### config.mk
export PLATFORM = ihp-sg13g2
export DESIGN_NAME = shift_add_multiplier
export DESIGN_NICKNAME = d
export VERILOG_FILES = /design/src/rtl/shift_add_multiplier.sv
export SDC_FILE = /design/constraint.sdc
export NUM_CORES = 1
export LEC_CHECK = 0
export BUFFER_PORTS_ARGS = -buffer_cell sg13g2_buf_2
export CAP_MARGIN = 10
export CORE_ASPECT_RATIO = 1.2
export CORE_MARGIN = 18
export CORE_UTILIZATION = 36
export CTS_BUF_LIST = sg13g2_buf_8
export DETAILED_ROUTE_END_ITERATION = 6
export PLACE_DENSITY = 0.52
export SLEW_MARGIN = 20
export SYNTH_ARGS = -nofsm -noshare
export SYNTH_HDL_FRONTEND = slang
export SYNTH_SLANG_ARGS = --single-unit
### constraint.sdc
create_clock -name clk -period 6.3 [get_ports clk]
set_input_delay 1.26 -clock clk [delete_from_list [all_inputs] [get_ports clk]]
set_output_delay 1.26 -clock clk [all_outputs]
set_load 0.05 [all_outputs]
### src/rtl/shift_add_multiplier.sv
// Sequential shift-and-add multiplier: sign-magnitude operands, one partial product per clock,
// optional early exit once the remaining multiplier bits are all zero.
module shift_add_multiplier #(
  parameter int WIDTH      = 8,
  parameter int EARLY_TERM = 1
) (
  input  logic                 clk,
  input  logic                 rst,
  input  logic                 start,
  input  logic                 signed_mode,
  input  logic [WIDTH-1:0]     multiplicando,
  input  logic [WIDTH-1:0]     multiplicador,
  output logic                 busy,
  output logic                 done,
  output logic [2*WIDTH-1:0]   producto,
  output logic [1:0]           estado
);

  localparam int CW = $clog2(WIDTH + 1);

  typedef enum logic [1:0] {
    IDLE   = 2'b00,
    CALC   = 2'b01,
    DONE   = 2'b10,
    UNUSED = 2'b11
  } state_t;

  state_t                 state;
  state_t                 state_next;
  logic [2*WIDTH-1:0]     acc;
  logic [2*WIDTH-1:0]     mag_b;
  logic [2*WIDTH-1:0]     acc_sum;
  logic [WIDTH-1:0]       mag_q;
  logic [WIDTH-1:0]       q_shift;
  logic [WIDTH-1:0]       abs_b;
  logic [WIDTH-1:0]       abs_q;
  logic [CW-1:0]          cnt;
  logic [CW-1:0]          cnt_inc;
  logic                   neg;
  logic                   mode;
  logic                   last_iter;

  // Negating the most-negative value yields 2^(WIDTH-1), which is exact as an unsigned magnitude.
  always_comb begin
    abs_b     = (signed_mode && multiplicando[WIDTH-1]) ? -multiplicando : multiplicando;
    abs_q     = (signed_mode && multiplicador[WIDTH-1]) ? -multiplicador : multiplicador;
    acc_sum   = mag_q[0] ? (acc + mag_b) : acc;
    q_shift   = mag_q >> 1;
    cnt_inc   = cnt + 1'b1;
    last_iter = (cnt_inc == CW'(WIDTH)) || ((EARLY_TERM != 0) && (q_shift == '0));
  end

  always_ff @(posedge clk or negedge rst) begin
    if (!rst) begin
      state <= IDLE;
    end else begin
      state <= state_next;
    end
  end

  always_comb begin
    state_next = IDLE;
    case (state)
      IDLE:    state_next = start ? CALC : IDLE;
      CALC:    state_next = last_iter ? DONE : CALC;
      DONE:    state_next = IDLE;
      default: state_next = IDLE;
    endcase
  end

  // Operands are captured only on the accepting edge, so start during CALC/DONE cannot touch them.
  always_ff @(posedge clk or negedge rst) begin
    if (!rst) begin
      acc      <= '0;
      mag_b    <= '0;
      mag_q    <= '0;
      cnt      <= '0;
      neg      <= 1'b0;
      mode     <= 1'b0;
      producto <= '0;
    end else begin
      case (state)
        IDLE: begin
          if (start) begin
            mode  <= signed_mode;
            mag_b <= {{WIDTH{1'b0}}, abs_b};
            mag_q <= abs_q;
            neg   <= signed_mode & (multiplicando[WIDTH-1] ^ multiplicador[WIDTH-1]);
            acc   <= '0;
            cnt   <= '0;
          end
        end
        CALC: begin
          acc   <= acc_sum;
          mag_b <= mag_b << 1;
          mag_q <= q_shift;
          cnt   <= cnt_inc;
          if (last_iter) begin
            producto <= (mode && neg) ? (~acc_sum + 1'b1) : acc_sum;
          end
        end
        default: ;
      endcase
    end
  end

  assign busy   = (state == CALC) || (state == DONE);
  assign done   = (state == DONE);
  assign estado = state;

endmodule

# == Yosys cells after proc, flatten, opt, wreduce, memory -nomap -nowiden ==
# Cells that the tools add are included.
# op_classes
n_mux,15
eq_ne,4
bitwise,3
addsub,5
n_reduce_logical,11
# ops
cell,n
16-bit 2-to-1 mux,4
16-bit one-hot mux with 2 select lines,2
8-bit 2-to-1 mux,3
"16-bit by 1-bit adder with 16-bit output, second input constant",1
16-bit adder,1
8-bit negation,2
16-bit NOT,1
8-bit one-hot mux with 2 select lines,1
8-bit logical NOT,1
4-bit one-hot mux with 2 select lines,1
2-bit AND reduction,3
"4-bit by 1-bit adder with 4-bit output, second input constant",1
"4-bit equality test, second input constant",1
4-bit 2-to-1 mux,1
2-bit one-hot mux with 2 select lines,1
1-bit logical AND,3
"2-bit by 1-bit equality test with 1-bit output, second input constant",1
"2-bit equality test, second input constant",1
2-bit logical NOT,1
1-bit logical OR,2
2-bit 2-to-1 mux,1
"2-bit inequality test, second input constant",1
2-bit nonzero test,1
1-bit AND,1
other kinds (2),2
# totals
regBits,64
out_inout_bits,20

# == Longest topological paths before layout ==
# Gate-level depths: netlist of the first run.
# logic_depth
word_depth,5
depth_mapped,15
ltp_nobuf,11

# == Least setup slack after synthesis of the first run ==
# OpenSTA, ideal clock, no wires.
# synth_timing
kind,register to output
startpoint,"reg state[1], in the netlist estado[1]"
endpoint,out busy
path_slack_ps,3913
required_time_ps,5040
arrival_time_ps,1127
stages_incl_launch_ff,4
cell_sequence,dfrbpq_1 inv_1 nor2_1 nand2b_1
# synth_between
elab_chain_cells,2
elab_cells_between_ends,3
classes_between,eq/ne (2); reduce/logical (1)
# synth_lines
element,line,rtl
"start, declared",28,state_t state;
"start signal, assigned",57,state <= state_next;
2-bit equality test,n/a,
net done,14,"output logic done,"
1-bit logical OR,107,assign busy = (state == CALC) || (state == DONE);
"end, declared",13,"output logic busy,"
# The timed path passes the listed nets, and every way through them passes these cells.

# == Final worst setup path of the first run ==
# layout_timing
startpoint,reg mag_b[0]
endpoint,reg producto[15]
# layout_between
elab_chain_cells,5
# layout_lines
element,line,rtl
"start, declared",31,logic [2*WIDTH-1:0] mag_b;
"start signal, assigned",86,"mag_b <= {{WIDTH{1'b0}}, abs_b};"
"start signal, assigned",95,mag_b <= mag_b << 1;
16-bit adder (*),47,acc_sum = mag_q[0] ? (acc + mag_b) : acc;
16-bit 2-to-1 mux (*),47,
16-bit NOT,99,producto <= (mode && neg) ? (~acc_sum + 1'b1) : acc_sum;
16-bit by 1-bit adder with 16-bit output,99,
16-bit 2-to-1 mux (*),99,
"end signal, assigned",99,
"end, declared",15,"output logic [2*WIDTH-1:0] producto,"
# Every way passes the cells marked *; elsewhere a longest branch is shown, timed or not.
# A chain may end at the register's enable or synchronous reset.

==> results.md, run 1 <==
Floorplan:
- Measured along the x axis, the die boundary spans approximately 180 µm.
- The die covers 36,900 µm².
- The floorplan row count is 44.
- The floorplan step set the die height to 207 µm.
- 40 I/O pins were placed.
- The core region is ~24,000 µm².
- For this floorplan the total number of well-tap instances is 0.
- For this configuration, the core starts out at a cell density of between 30 and 40%.

STA:
- The count of pins over their slew limit is 0.
- The routed design could run at a clock period as short as roughly 2.8 ns.
- The number of setup violations in the final report is 0.
- Static timing analysis puts the maximum clock frequency at 356 MHz.
- Clock skew on the completed layout was measured at 0.00585 ns.
- The final-report hold violation count is 0.
- The worst max-slew margin expressed relative to the limit is between 80% and 90%.
- Hold timing on the final database bottoms out at a slack of 0.302 ns.
- The max-fanout violation count is 1.
- For the pin with the worst max-slew slack, the measured transition is 0.427 ns.
- The share of the cycle needed by the critical path after routing is 44.6%.
- Setup repair after global routing left no endpoint under its margin.
- The aggregate negative setup slack is 0 ns.

Power:
- The reported net switching power is 721 µW.
- The overall power consumption is a little under 2000 µW.
- Sequential cells burn 43.3% of the power.
- The ratio of total power to cell area is 212 nW/µm².
- The switching part of the total power is 36.4%.
- The share of power burned in combinational logic is 40.8%.
- Across the VDD grid, the largest voltage drop is 6.65 mV.
- The cell-internal power is 1260 µW.
- The share of total power dissipated in the clock network is around 16%.
- The analysis attributes to cell leakage a power of 0.925 µW.

Critical path:
- The nature of the critical path startpoint is a flop.
- The worst path required time is 6.41 ns.
- The category of the critical setup timing path is flop to flop.
- STA classifies the critical path endpoint as a flop.
- The largest fanout on the critical path is 8.
- The startpoint of the worst register-to-register path is mag_b[0].
- Data on the critical path arrives at its endpoint at 2.92 ns.
- The worst reg2reg path depth is 13.
- In this run the register-to-register setup slack is 3.49 ns.
- The destination of the worst register-to-register timing path is producto[15].

Synthesis:
- By area the synthesized netlist is led by dfrbpq_1, o21ai_1, xnor2_1.
- The net count of the mapped netlist is 653.
- dfrbpq_1 takes more of the synthesized area than any other cell.
- The number of unique standard cell types used by synthesis is 32.
- The synthesized netlist occupies a cell area of 8750 µm².
- After synthesis the netlist holds a flip-flop and latch count of 64.
- The count of yosys warnings during synthesis is 1.
- After synthesis, flip-flops and latches occupy 35.8% of the total area.
- The portion of synthesized cell area occupied by the leading cell type is 35.8%.
- The instance count of the mapped netlist is 633.
- The mean instance size in the synthesized netlist is 13.8 µm².

Placed design:
- Port buffering added 39 buffers.
- The standard cell area after detailed placement is approximately 8900 µm².
- Routability-driven placement finished with a final weighted congestion of ~0.48.
- The HPWL after detailed placement is ~14 mm.

Clock tree:
- Once the clock tree was built, the resizer swapped 0 gates to a different size.
- The count of hold buffers inserted by post-cts repair is 0.
- No sink is reached through more buffers than the 2 on the longest clock path.
- The root buffer cell chosen for the clock tree is buf_8.
- The TritonCTS clock tree is done.
- The total number of clock tree sinks is 64.
- The clock latency on the worst-skew pair is 0.22 ns.
- The clock-pin slew on the worst setup and hold paths is 0.03 ns.
- The number of buffers added by the clock tree synthesis step is 17.
- The H-tree generated during clock tree synthesis spans 4 levels.
- The number of post-CTS setup repair buffers is 0.

Global routing:
- The wire length of the first global-routing pass is 28.7 mm.
- The initial antenna violation count is 0.
- The number of global-route vias before repair is 4,678.
- The largest net degree at the start of global routing is 17.
- The total overflow left after global routing is 0.
- The total routing resource utilization after global routing is around 6.6%.

Flow run:
- The max-cap check violation count is 0.

Route:
- Once detail routing completed, the nets flagged for antenna violations numbered 0.
- The total number of vias is 4,618.
- The wire length per cell is 26.1 µm.
- The count of TritonRoute iterations in the first routing pass is 4.
- The vias per cell is 6.78.
- The routed design uses 680 µm of Metal4 wire.
- In the detailed route, the total length drawn on Metal3 is 7.84 mm.
- The Metal2 routed wirelength after detailed routing is 9.24 mm.
- Wires add up to 17.8 mm.
- The initial detailed-routing violation count is between 200 and 300.
- After detailed routing, the number of remaining DRC violations is 0.

Layout:
- The end-of-flow core utilization is 39.5%.
- The number of antenna cells inserted is 0.
- After filler insertion, the fill cell instance count of the layout stands at around 1,500.
- The area growth from synthesis to layout is 6.67%.
- In the final layout, the share of cells above drive strength 1 is under 10%.
- The finished cells cover 9340 µm².
- The count of nets after finishing is 703.

Worst hold path:
- The worst hold path stage count is 2.
- The startpoint of the most critical hold path is mag_q[0].
- In this run the worst hold path is classified as flop to flop.
- The end of the worst hold path is mag_q[0].

Outcome:
- The checks that failed: max-fanout violations.
- The run finished, with violations left.
-- power by group through the flow --
stage | combinational (µW) | sequential, µW | clock [µW]
floorplan | 596 | 877 | 0
global placement | 801 | 858 | 0
detailed placement | 808 | 862 | 0
CTS | 812 | 857 | 322
global route | 899 | 873 | 338
finish | 807 | 856 | 315
-- Yosys cell counts (all sizes together) --
library cell	number
and3	4
a21o	18
o21ai	63
and2	16
nor2b	10
nor3	20
dfrbpq	64
inv	37
a221oi	17
nor4	13
nor2	51
a21oi	38
nand2	55
nand4	9
buf	61
nand3b	7
a22oi	32
or3	2
xor2	10
or4	4
mux2	20
xnor2	29
and4	6
or2	8
nand2b	15
nand3	24
-- metal layers --
| metal | part of all wire, % | up-vias | track usage (%) |
|---|---|---|---|
| Metal2 | 52 | 2168 | 16.2 |
| Metal5 | 0.079 | - | 0 |
| Metal1 | - | 2345 | - |
| Metal4 | 3.8 | 2 | 0.194 |
| Metal3 | 44 | 103 | 10.6 |
-- sequential cells by signal (all words and copies together) (netlist names) --
signal	cells
mag_b	16
cnt	4
neg	1
acc	16
mag_q	8
mode	1
producto	16
estado	2
-- critical path, stage by stage (launching register included) --
cell and delay, ns:
dfrbpq_1 0.19, buf_1 0.14, a21oi_1 0.16, a221oi_1 0.19, buf_1 0.19, o21ai_1 0.25, o21ai_1 0.21, o21ai_1 0.17
nand2_1 0.12, a221oi_1 0.39, and4_1 0.28, nand4_1 0.13, a221oi_1 0.17, or3_1 0.11
-- layout make-up --
class / instances / area (µm²) / share of cell area [%]
flip-flops and latches: 64 / 3140 / 33.6
inverters: 37 / 201 / 2.16
repair buffers: 92 / 738 / 7.91
multi-input cells: 471 / 4860 / 52.1
clock buffers: 17 / 401 / 4.29
-- through the flow --
step           std cells  worst slack (ns)
6_report             681              3.49
5_1_grt              681              3.29
4_1_cts              681              3.56
3_5_place_dp         664              3.58
3_3_place_gp         664              3.68
2_1_floorplan        633              3.91
-- layout by cell type (no fill, tap or decap), types with 18 or more instances in the layout --
cell and instances:
o21ai_1 63, xnor2_1 29, buf_2 39, a22oi_1 32
a21o_1 18, nor3_1 19, buf_1 53, nand2_1 55
a21oi_1 38, nor2_1 51, dfrbpq_1 64, nand3_1 24
mux2_1 20, inv_1 37
-- worst max path at each step --
stage / start / to / depth (start not counted)
3_3_place_gp: mag_b[0] / producto[15] / 13
2_1_floorplan: estado[1] / busy / 3
4_1_cts: mag_b[0] / producto[15] / 13
5_1_grt: mag_b[0] / producto[15] / 13
3_5_place_dp: mag_b[0] / producto[15] / 13
6_report: mag_b[0] / producto[15] / 13
-- cells by family (layout without fill, tap and decap cells) --
kind of cell              after synthesis  in the layout  synth area share (%)
and+or+nand+nor                       244            244                  25.0
AOI/OAI and AO/OA                     168            168                  19.9
buffers and inverters                  98            146                  8.65
DFF                                    64             64                  35.8
xor gates and xnor gates               39             39                  6.47
muxes                                  20             20                  4.15
Power figures use the tool's default switching activity.
==> run 2, diff against run 1 <==
--- a/config.mk
+++ b/config.mk
@@ -12,7 +12,7 @@
 export CORE_UTILIZATION = 36
 export CTS_BUF_LIST = sg13g2_buf_8
 export DETAILED_ROUTE_END_ITERATION = 6
-export PLACE_DENSITY = 0.52
+export PLACE_DENSITY = 0.53
 export SLEW_MARGIN = 20
 export SYNTH_ARGS = -nofsm -noshare
 export SYNTH_HDL_FRONTEND = slang
==> constraint.sdc (replaced) <==
create_clock -name clk -period 2.5 [get_ports clk]
set_input_delay 0.5 -clock clk [delete_from_list [all_inputs] [get_ports clk]]
set_output_delay 0.5 -clock clk [all_outputs]
set_load 0.05 [all_outputs]
==> results.md, run 2 (synthesized netlist as in run 1, its figures left out) <==
Route:
- The detailed router finished its first iteration with around 260 violations.
- The sum of routed wire length over all layers is 18.1 mm.
- The routed layout has 4,558 vias.
- The count of TritonRoute iterations in the first routing pass is 4.
- The wire length per cell is 26.1 µm.
- The number of DRC violations after detailed routing is 0.
- The count of nets left with antenna violations once routing finished came out at 0.
- Using the TritonRoute via totals, the vias-per-cell ratio works out to 6.58.

Worst hold path:
- The worst hold path stage count is 1.
- The startpoint of the most critical hold path is cnt[3].
- The path class of the tightest hold or removal check is flop to flop.
- The end of the worst hold path is cnt[3].

Floorplan:
- The floorplan row count is 44.
- For this configuration, the core starts out at a cell density of 37.0%.
- The floorplan step defined a core boundary enclosing 23,600 µm².
- The die width is 178 µm.
- The die is 207 µm tall.
- The die covers 36,900 µm².
- The number of top-level pins is 40.
- The number of tapcells is 0.

Global routing:
- The largest net degree at the start of global routing is 17.
- Metal2 is the most crowded layer.
- The Metal4 demand-to-capacity share in global routing is 0.0486%.
- The number of global-route vias before repair is between 4,000 and 5,000.
- For this run, the total global-route usage over all layers was measured as 6.72%.
- The initial antenna violation count is 0.
- For this run, global-route usage on Metal2 was measured as 17.5%.
- For this run, global-route usage on Metal3 was measured as between 10 and 15%.
- The wire length of the first global-routing pass is 28.5 mm.
- Summed over all layers, the global routing overflow is 0.

Clock tree:
- The count of H-tree levels built during CTS is 4.
- After clock tree synthesis, the clock-pin slew on the worst setup and hold paths is 0.03 ns.
- The CTS root buffer is buf_8.
- Clock tree synthesis found a total of 64 sinks.
- Counting the buffers created by CTS gives 17.
- The TritonCTS clock tree is done.
- The clock latency on the worst-skew pair is 0.23 ns.
- The number of buffers on the longest clock path is 2.

Critical path:
- The critical path goes through buf_1, and2_1, o21ai_1, mux2_1, a221oi_1, a21oi_2, nor4_2, and4_2, and4_1, nand4_1, a221oi_1, or3_1.
- STA classifies the critical path startpoint as a flop.
- The cell repeated most along the worst path is a221oi_1.
- At the worst endpoint, the required time is around 2.6 ns.
- The number of cells on the worst reg-to-reg path is 12.
- Together, buffers and inverters on the worst path number 1.
- The standard cell with the maximum stage delay on the critical path is and4_2.
- In this run the worst path has a maximum fanout of 7.
- The arrival time of data at the critical path endpoint is ~2.4 ns.
- STA classifies the critical path endpoint as a flop.
- The startpoint of the worst register-to-register path is mag_b[0].
- The setup path with the least slack is of type flop to flop.
- In this run the critical register-to-register path is captured at producto[15].
- The reg2reg setup slack is 0.18 ns.
- For this run, the slowest stage of the critical path takes about 0.25 ns.
- The category of cells accounting for the largest share of critical-path delay is simple AND/OR/NAND/NOR gates.

Outcome:
- The run finished, with violations left.
- The final reports fail on max-fanout violations.

STA:
- The aggregate negative setup slack is 0 ns.
- Clock skew on the completed layout was measured at about 0.0094 ns.
- For the pin with the worst max-slew slack, the measured transition is about 0.47 ns.
- The max-fanout violation count is 1.
- The maximum clock frequency is 431 MHz.
- The final-report hold violation count came to 0.
- Setup violations remaining at the end of the flow were counted as 0.
- The shortest period the worst path allows is 2.32 ns.
- The smallest setup slack after layout is 0.179 ns.
- The final hold slack is between 0.2 and 0.3 ns.
- After layout, the worst path uses about 93% of the clock period.
- The count of pins over their slew limit was 0.
- Setup repair after global routing left no endpoint under its margin.
- The worst max-slew margin expressed relative to the limit is 81.1%.

Power:
- In this run, the combinational gates consume roughly 41% of the power.
- The ratio of total power to cell area is ~530 nW/µm².
- Across the VDD grid, the largest voltage drop is 5.98 mV.
- In this run switching power makes up a little over a third of total power.
- Registers are responsible for 43.0% of the overall power.
- The clock network is responsible for 15.8% of the overall power.
- Summed over all cells, the static leakage comes to 0.920 µW.
- The cell-internal power is about 3200 µW.
- The reported net switching power is 1830 µW.

Layout:
- In the final design database the tool counted 715 nets.
- Fill cells in the final layout number 1,527.
- The end-of-flow core utilization is 40.1%.
- From synthesis to final layout, the design area changed by 8.15%.
- The number of antenna cells inserted is 0.
- The most common cell after layout, fill and taps aside is dfrbpq_1.
- The library cells used most frequently in the layout, excluding fill and tap cells, are dfrbpq_1, o21ai_1, buf_1.
- The share of final-layout standard cells stronger than drive strength 1 is a little under 10%.
- In the final layout, the registers with the most flip-flops are acc (16), mag_b (16), producto (16).

Placed design:
- The count of buffers added on input and output ports is 39.
- The HPWL after detailed placement is 14.2 mm.
- At the end of routability-driven placement, the weighted congestion stood at ~0.49.
- At the placement stage, the worst setup path has a slack of 0.129 ns.

Flow run:
- Across the run, the number of max-cap violations was 0.
==> run 2: changes by cell type in the layout (fill, tap and decap cells not counted), sizes merged <==
cell / before / now
buf: 109 / 121
==> run 2: layout make-up <==
| cell class | instances | area, µm² | area share (%) |
|---|---|---|---|
| repair buffers | 104 | 849 | 8.97 |
| multi-input cells | 471 | 4880 | 51.5 |
| flip-flops and latches | 64 | 3140 | 33.1 |
| inverters | 37 | 201 | 2.13 |
| clock buffers | 17 | 401 | 4.24 |
==> run 2: worst max-delay path by stage <==
| stage | from | endpoint | slack, ns | cells after the start |
|---|---|---|---|---|
| after floorplan | mag_b[0] | producto[15] | 0.30 | 14 |
| after global placement | mag_b[0] | producto[15] | 0.16 | 12 |
| after detailed placement | mag_b[0] | producto[15] | 0.13 | 12 |
| after CTS | mag_b[0] | producto[15] | 0.11 | 12 |
| after global routing | mag_b[0] | producto[15] | 0.008 | 12 |
| final | mag_b[0] | producto[15] | 0.18 | 12 |
==> run 2: power groups by stage <==
stage	clock, µW	combinational, µW	sequential, µW
4_1_cts	817	2080	2170
3_3_place_gp	0	2050	2180
2_1_floorplan	0	1500	2210
5_1_grt	860	2300	2210
6_report	792	2070	2160
3_5_place_dp	0	2070	2180
==> run 2: metrics by stage <==
step           power (µW)  cell area, µm²  instances
2_1_floorplan        3710            8750        633
3_3_place_gp         4230            9040        675
3_5_place_dp         4260            9040        675
4_1_cts              5070            9440        692
5_1_grt              5370            9470        693
6_report             5030            9470        693
==> run 2: layer usage <==
metal | share of wire (%) | wire [µm]
Metal5 | 0 | 0
Metal4 | 3.8 | 680
Metal3 | 42 | 7560
Metal2 | 54 | 9820
==> run 2: repair_timing <==
action | in CTS | in global routing
setup buffers | 0 | 1
hold buffers | 0 | 0
gates resized for setup | 0 | 4
setup endpoints to repair | 0 | 2
==> run 3, diff against run 2 <==
--- a/config.mk
+++ b/config.mk
@@ -9,10 +9,10 @@
 export CAP_MARGIN = 10
 export CORE_ASPECT_RATIO = 1.2
 export CORE_MARGIN = 18
-export CORE_UTILIZATION = 36
+export CORE_UTILIZATION = 45
 export CTS_BUF_LIST = sg13g2_buf_8
 export DETAILED_ROUTE_END_ITERATION = 6
-export PLACE_DENSITY = 0.53
+export PLACE_DENSITY = 0.63
 export SLEW_MARGIN = 20
 export SYNTH_ARGS = -nofsm -noshare
 export SYNTH_HDL_FRONTEND = slang
==> constraint.sdc (replaced) <==
create_clock -name clk -period 2.5 [get_ports clk]
set_input_delay 0.5 -clock clk [delete_from_list [all_inputs] [get_ports clk]]
set_output_delay 0.5 -clock clk [all_outputs]
set_load 0.01 [all_outputs]
==> results.md, run 3 (synthesized netlist as in run 1, its figures left out) <==
Critical path:
- The critical path launch point is mag_b[0].
- The standard cell with the maximum stage delay on the critical path is and4_2.
- At the worst endpoint, the required time is between 2 and 3 ns.
- Traced cell by cell, the critical path runs through buf_1, and2_1, o21ai_1, mux2_1, a221oi_1, buf_2, a21oi_2, nor4_2, and4_2, and4_1, nand4_1, a221oi_1, or3_1.
- The category of cells accounting for the largest share of critical-path delay is simple AND/OR/NAND/NOR gates.
- The startpoint of the worst register-to-register path is mag_b[0].
- Counting stages on the worst path, the most repeated cell is a221oi_1.
- STA classifies the critical path startpoint as a flop.
- The arrival time of data at the critical path endpoint is 2.52 ns.
- The endpoint type of the worst setup path is a flop.
- The count of buffering cells on the critical path with inverters included is 2.
- The largest fanout on the critical path is 7.
- The worst stage delay on the critical path is 0.26 ns.
- The category of the critical setup timing path is flop to flop.

Global routing:
- The initial antenna violation count came to 0.
- The global-route track usage on Metal2 is 19.3%.
- The first global-routing pass estimated 27.9 mm of wire.
- The number of global-route vias before repair was 4,622.
- The Metal4 demand-to-capacity share in global routing is 0.403%.
- Summed over all layers, the global routing overflow is 0.
- The largest net degree at the start of global routing is 17.
- Global routing used about 7.7% of the available tracks across all layers.
- The Metal3 global-route usage is between 10% and 20%.
- The layer carrying the most global-route usage is Metal2.

Route:
- For this block, the initial DRC count from the detailed router was 280.
- The sum of routed wire length over all layers is 17.5 mm.
- The wire length per cell is approximately 25 µm.
- The number of nets with antenna violations after routing is 0.
- After detailed routing, the number of vias per cell comes to 6.63.
- The count of TritonRoute iterations in the first routing pass is 4.
- The number of DRC violations after detailed routing is 0.
- The total number of vias is 4,672.

Layout:
- The number of antenna diodes in the final layout is 0.
- Leaving out fill and tap cells, the most frequent cell in the layout is buf_1.
- The largest registers in the layout are acc (16), mag_b (16), producto (16).
- In the layout the commonest cells are buf_1, dfrbpq_1, o21ai_1.
- Of the cells placed in the final design, the portion with a size suffix greater than 1 is 9.36%.
- The count of nets after finishing is 727.
- Relative to the synthesized area, the layout overhead comes to 8.96%.
- After routing the design area is 9540 µm².
- The filler cells instantiated in the layout total 1,162.

Placed design:
- In this run the tool buffered the top-level ports with 39 buffer cells.
- The standard cell area after detailed placement is 9020 µm².
- The HPWL after detailed placement is 13.6 mm.
- At the end of routability-driven placement, the weighted congestion stood at 0.501.

Floorplan:
- The number of tapcells is 0.
- The die width is about 160 µm.
- Once the floorplan was initialized, standard cells occupied 45.7% of the core.
- The core region is roughly 19,000 µm².
- The floorplan has 40 rows.
- The die covers ~30,000 µm².
- For this design the top-level I/O count stands at 40.
- The floorplan step set the die height to approximately 190 µm.

STA:
- The count of pins over their slew limit is 0.
- The final-report hold violation count is 0.
- Of the available clock period, the critical path in the final layout requires 96.0%.
- The shortest period the worst path allows is about 2.4 ns.
- On the final layout, the worst clock skew is 0.00961 ns.
- The max-fanout violation count is 1.
- The number of setup violations in the final report is 0.
- The maximum clock frequency is 417 MHz.
- In this run the tightest slew margin relative to its limit is 87.4%.
- The worst-margin pin slew is 0.315 ns.

Clock tree:
- The clock tree synthesis step divided the H-tree into 4 levels.
- The total number of clock tree sinks is 64.
- In this run, CTS created clock tree buffers numbering 17.
- For the worst-skew pair, the clock arrives at the later sink with an insertion delay of 0.23 ns.
- The clock-pin slew on the worst setup and hold paths is ~0.030 ns.
- TritonCTS built the clock tree.
- The CTS root buffer is buf_8.
- The number of buffers on the longest clock path is 2.

Power:
- The worst-case IR drop observed on VDD is 9.02 mV.
- The design draws 4870 µW.
- The static leakage power is between 0.6 and 0.7 µW.
- Dividing total power by cell area gives a power density of 511 nW/µm².

Outcome:
- The checks that failed: max-fanout violations.
- The flow ran to the end, but the final reports show violations.

Worst hold path:
- The path class of the lowest-slack min-delay path is flop to flop.
- In this run the most critical hold path is launched from cnt[3].

Flow run:
- The tool flagged a number of max-cap violations equal to 0.
-- run 3: what timing repair did --
action | CTS | global route
setup buffers | 1 | 11
setup endpoints to repair | 1 | 2
hold buffers | 0 | 0
gates resized for setup | 0 | 5
pin swaps | 1 | 4
-- run 3: power by group --
group | switching [µW] | total (µW) | internal, µW
Sequential | 231 | 2160 | 1930
Combinational | 1140 | 1930 | 787
Clock | 293 | 787 | 493
-- run 3: final timing paths --
| check | endpoint | slack [ns] | cells past startpoint |
|---|---|---|---|
| worst max-delay path | producto[15] | 0.10 | 13 |
| worst min-delay path | cnt[3] | 0.29 | 1 |
| worst max register to register | producto[15] | 0.10 | 13 |
| worst min register to register | cnt[3] | 0.29 | 1 |
| max in group asynchronous | estado[1] | 1.31 | 4 |
| min in group asynchronous | mag_q[2] | 0.51 | 1 |
-- run 3: final cells by class --
| cell class | count | area, µm² | share of cell area, % |
|---|---|---|---|
| inverter | 37 | 201 | 2.11 |
| clock buffer | 17 | 401 | 4.20 |
| multi-input combinational | 471 | 4880 | 51.2 |
| sequential | 64 | 3140 | 32.9 |
| timing repair buffer | 116 | 918 | 9.63 |
-- run 3: per-stage QoR --
step / setup WS [ns] / hold WS (ns) / utilization (%) / cells / setup TNS [ns]
floorplan: 0.295 / 0.270 / - / 633 / 0
global placement: 0.0907 / 0.286 / 47.1 / 676 / 0
detailed placement: 0.00766 / 0.287 / 47.1 / 676 / 0
CTS: 0.0583 / 0.297 / 49.2 / 694 / 0
global route: -0.0665 / 0.320 / 49.8 / 705 / -0.0667
finish: 0.101 / 0.293 / 49.8 / 705 / 0
-- run 3: routing by layer --
layer / share of wire [%] / wire [µm]
Metal5: 0 / 0
Metal4: 4.7 / 827
Metal3: 42 / 7310
Metal2: 54 / 9380
-- run 3: worst register-to-register path: cells and delay by family, from the launching register on --
| family | cells | stage delay, ns |
|---|---|---|
| AOI/OAI and AO/OA | 4 | 0.55 |
| and+or+nand+nor | 6 | 1.10 |
| buffers and inverters | 2 | 0.28 |
| DFF | 1 | 0.21 |
| muxes | 1 | 0.14 |
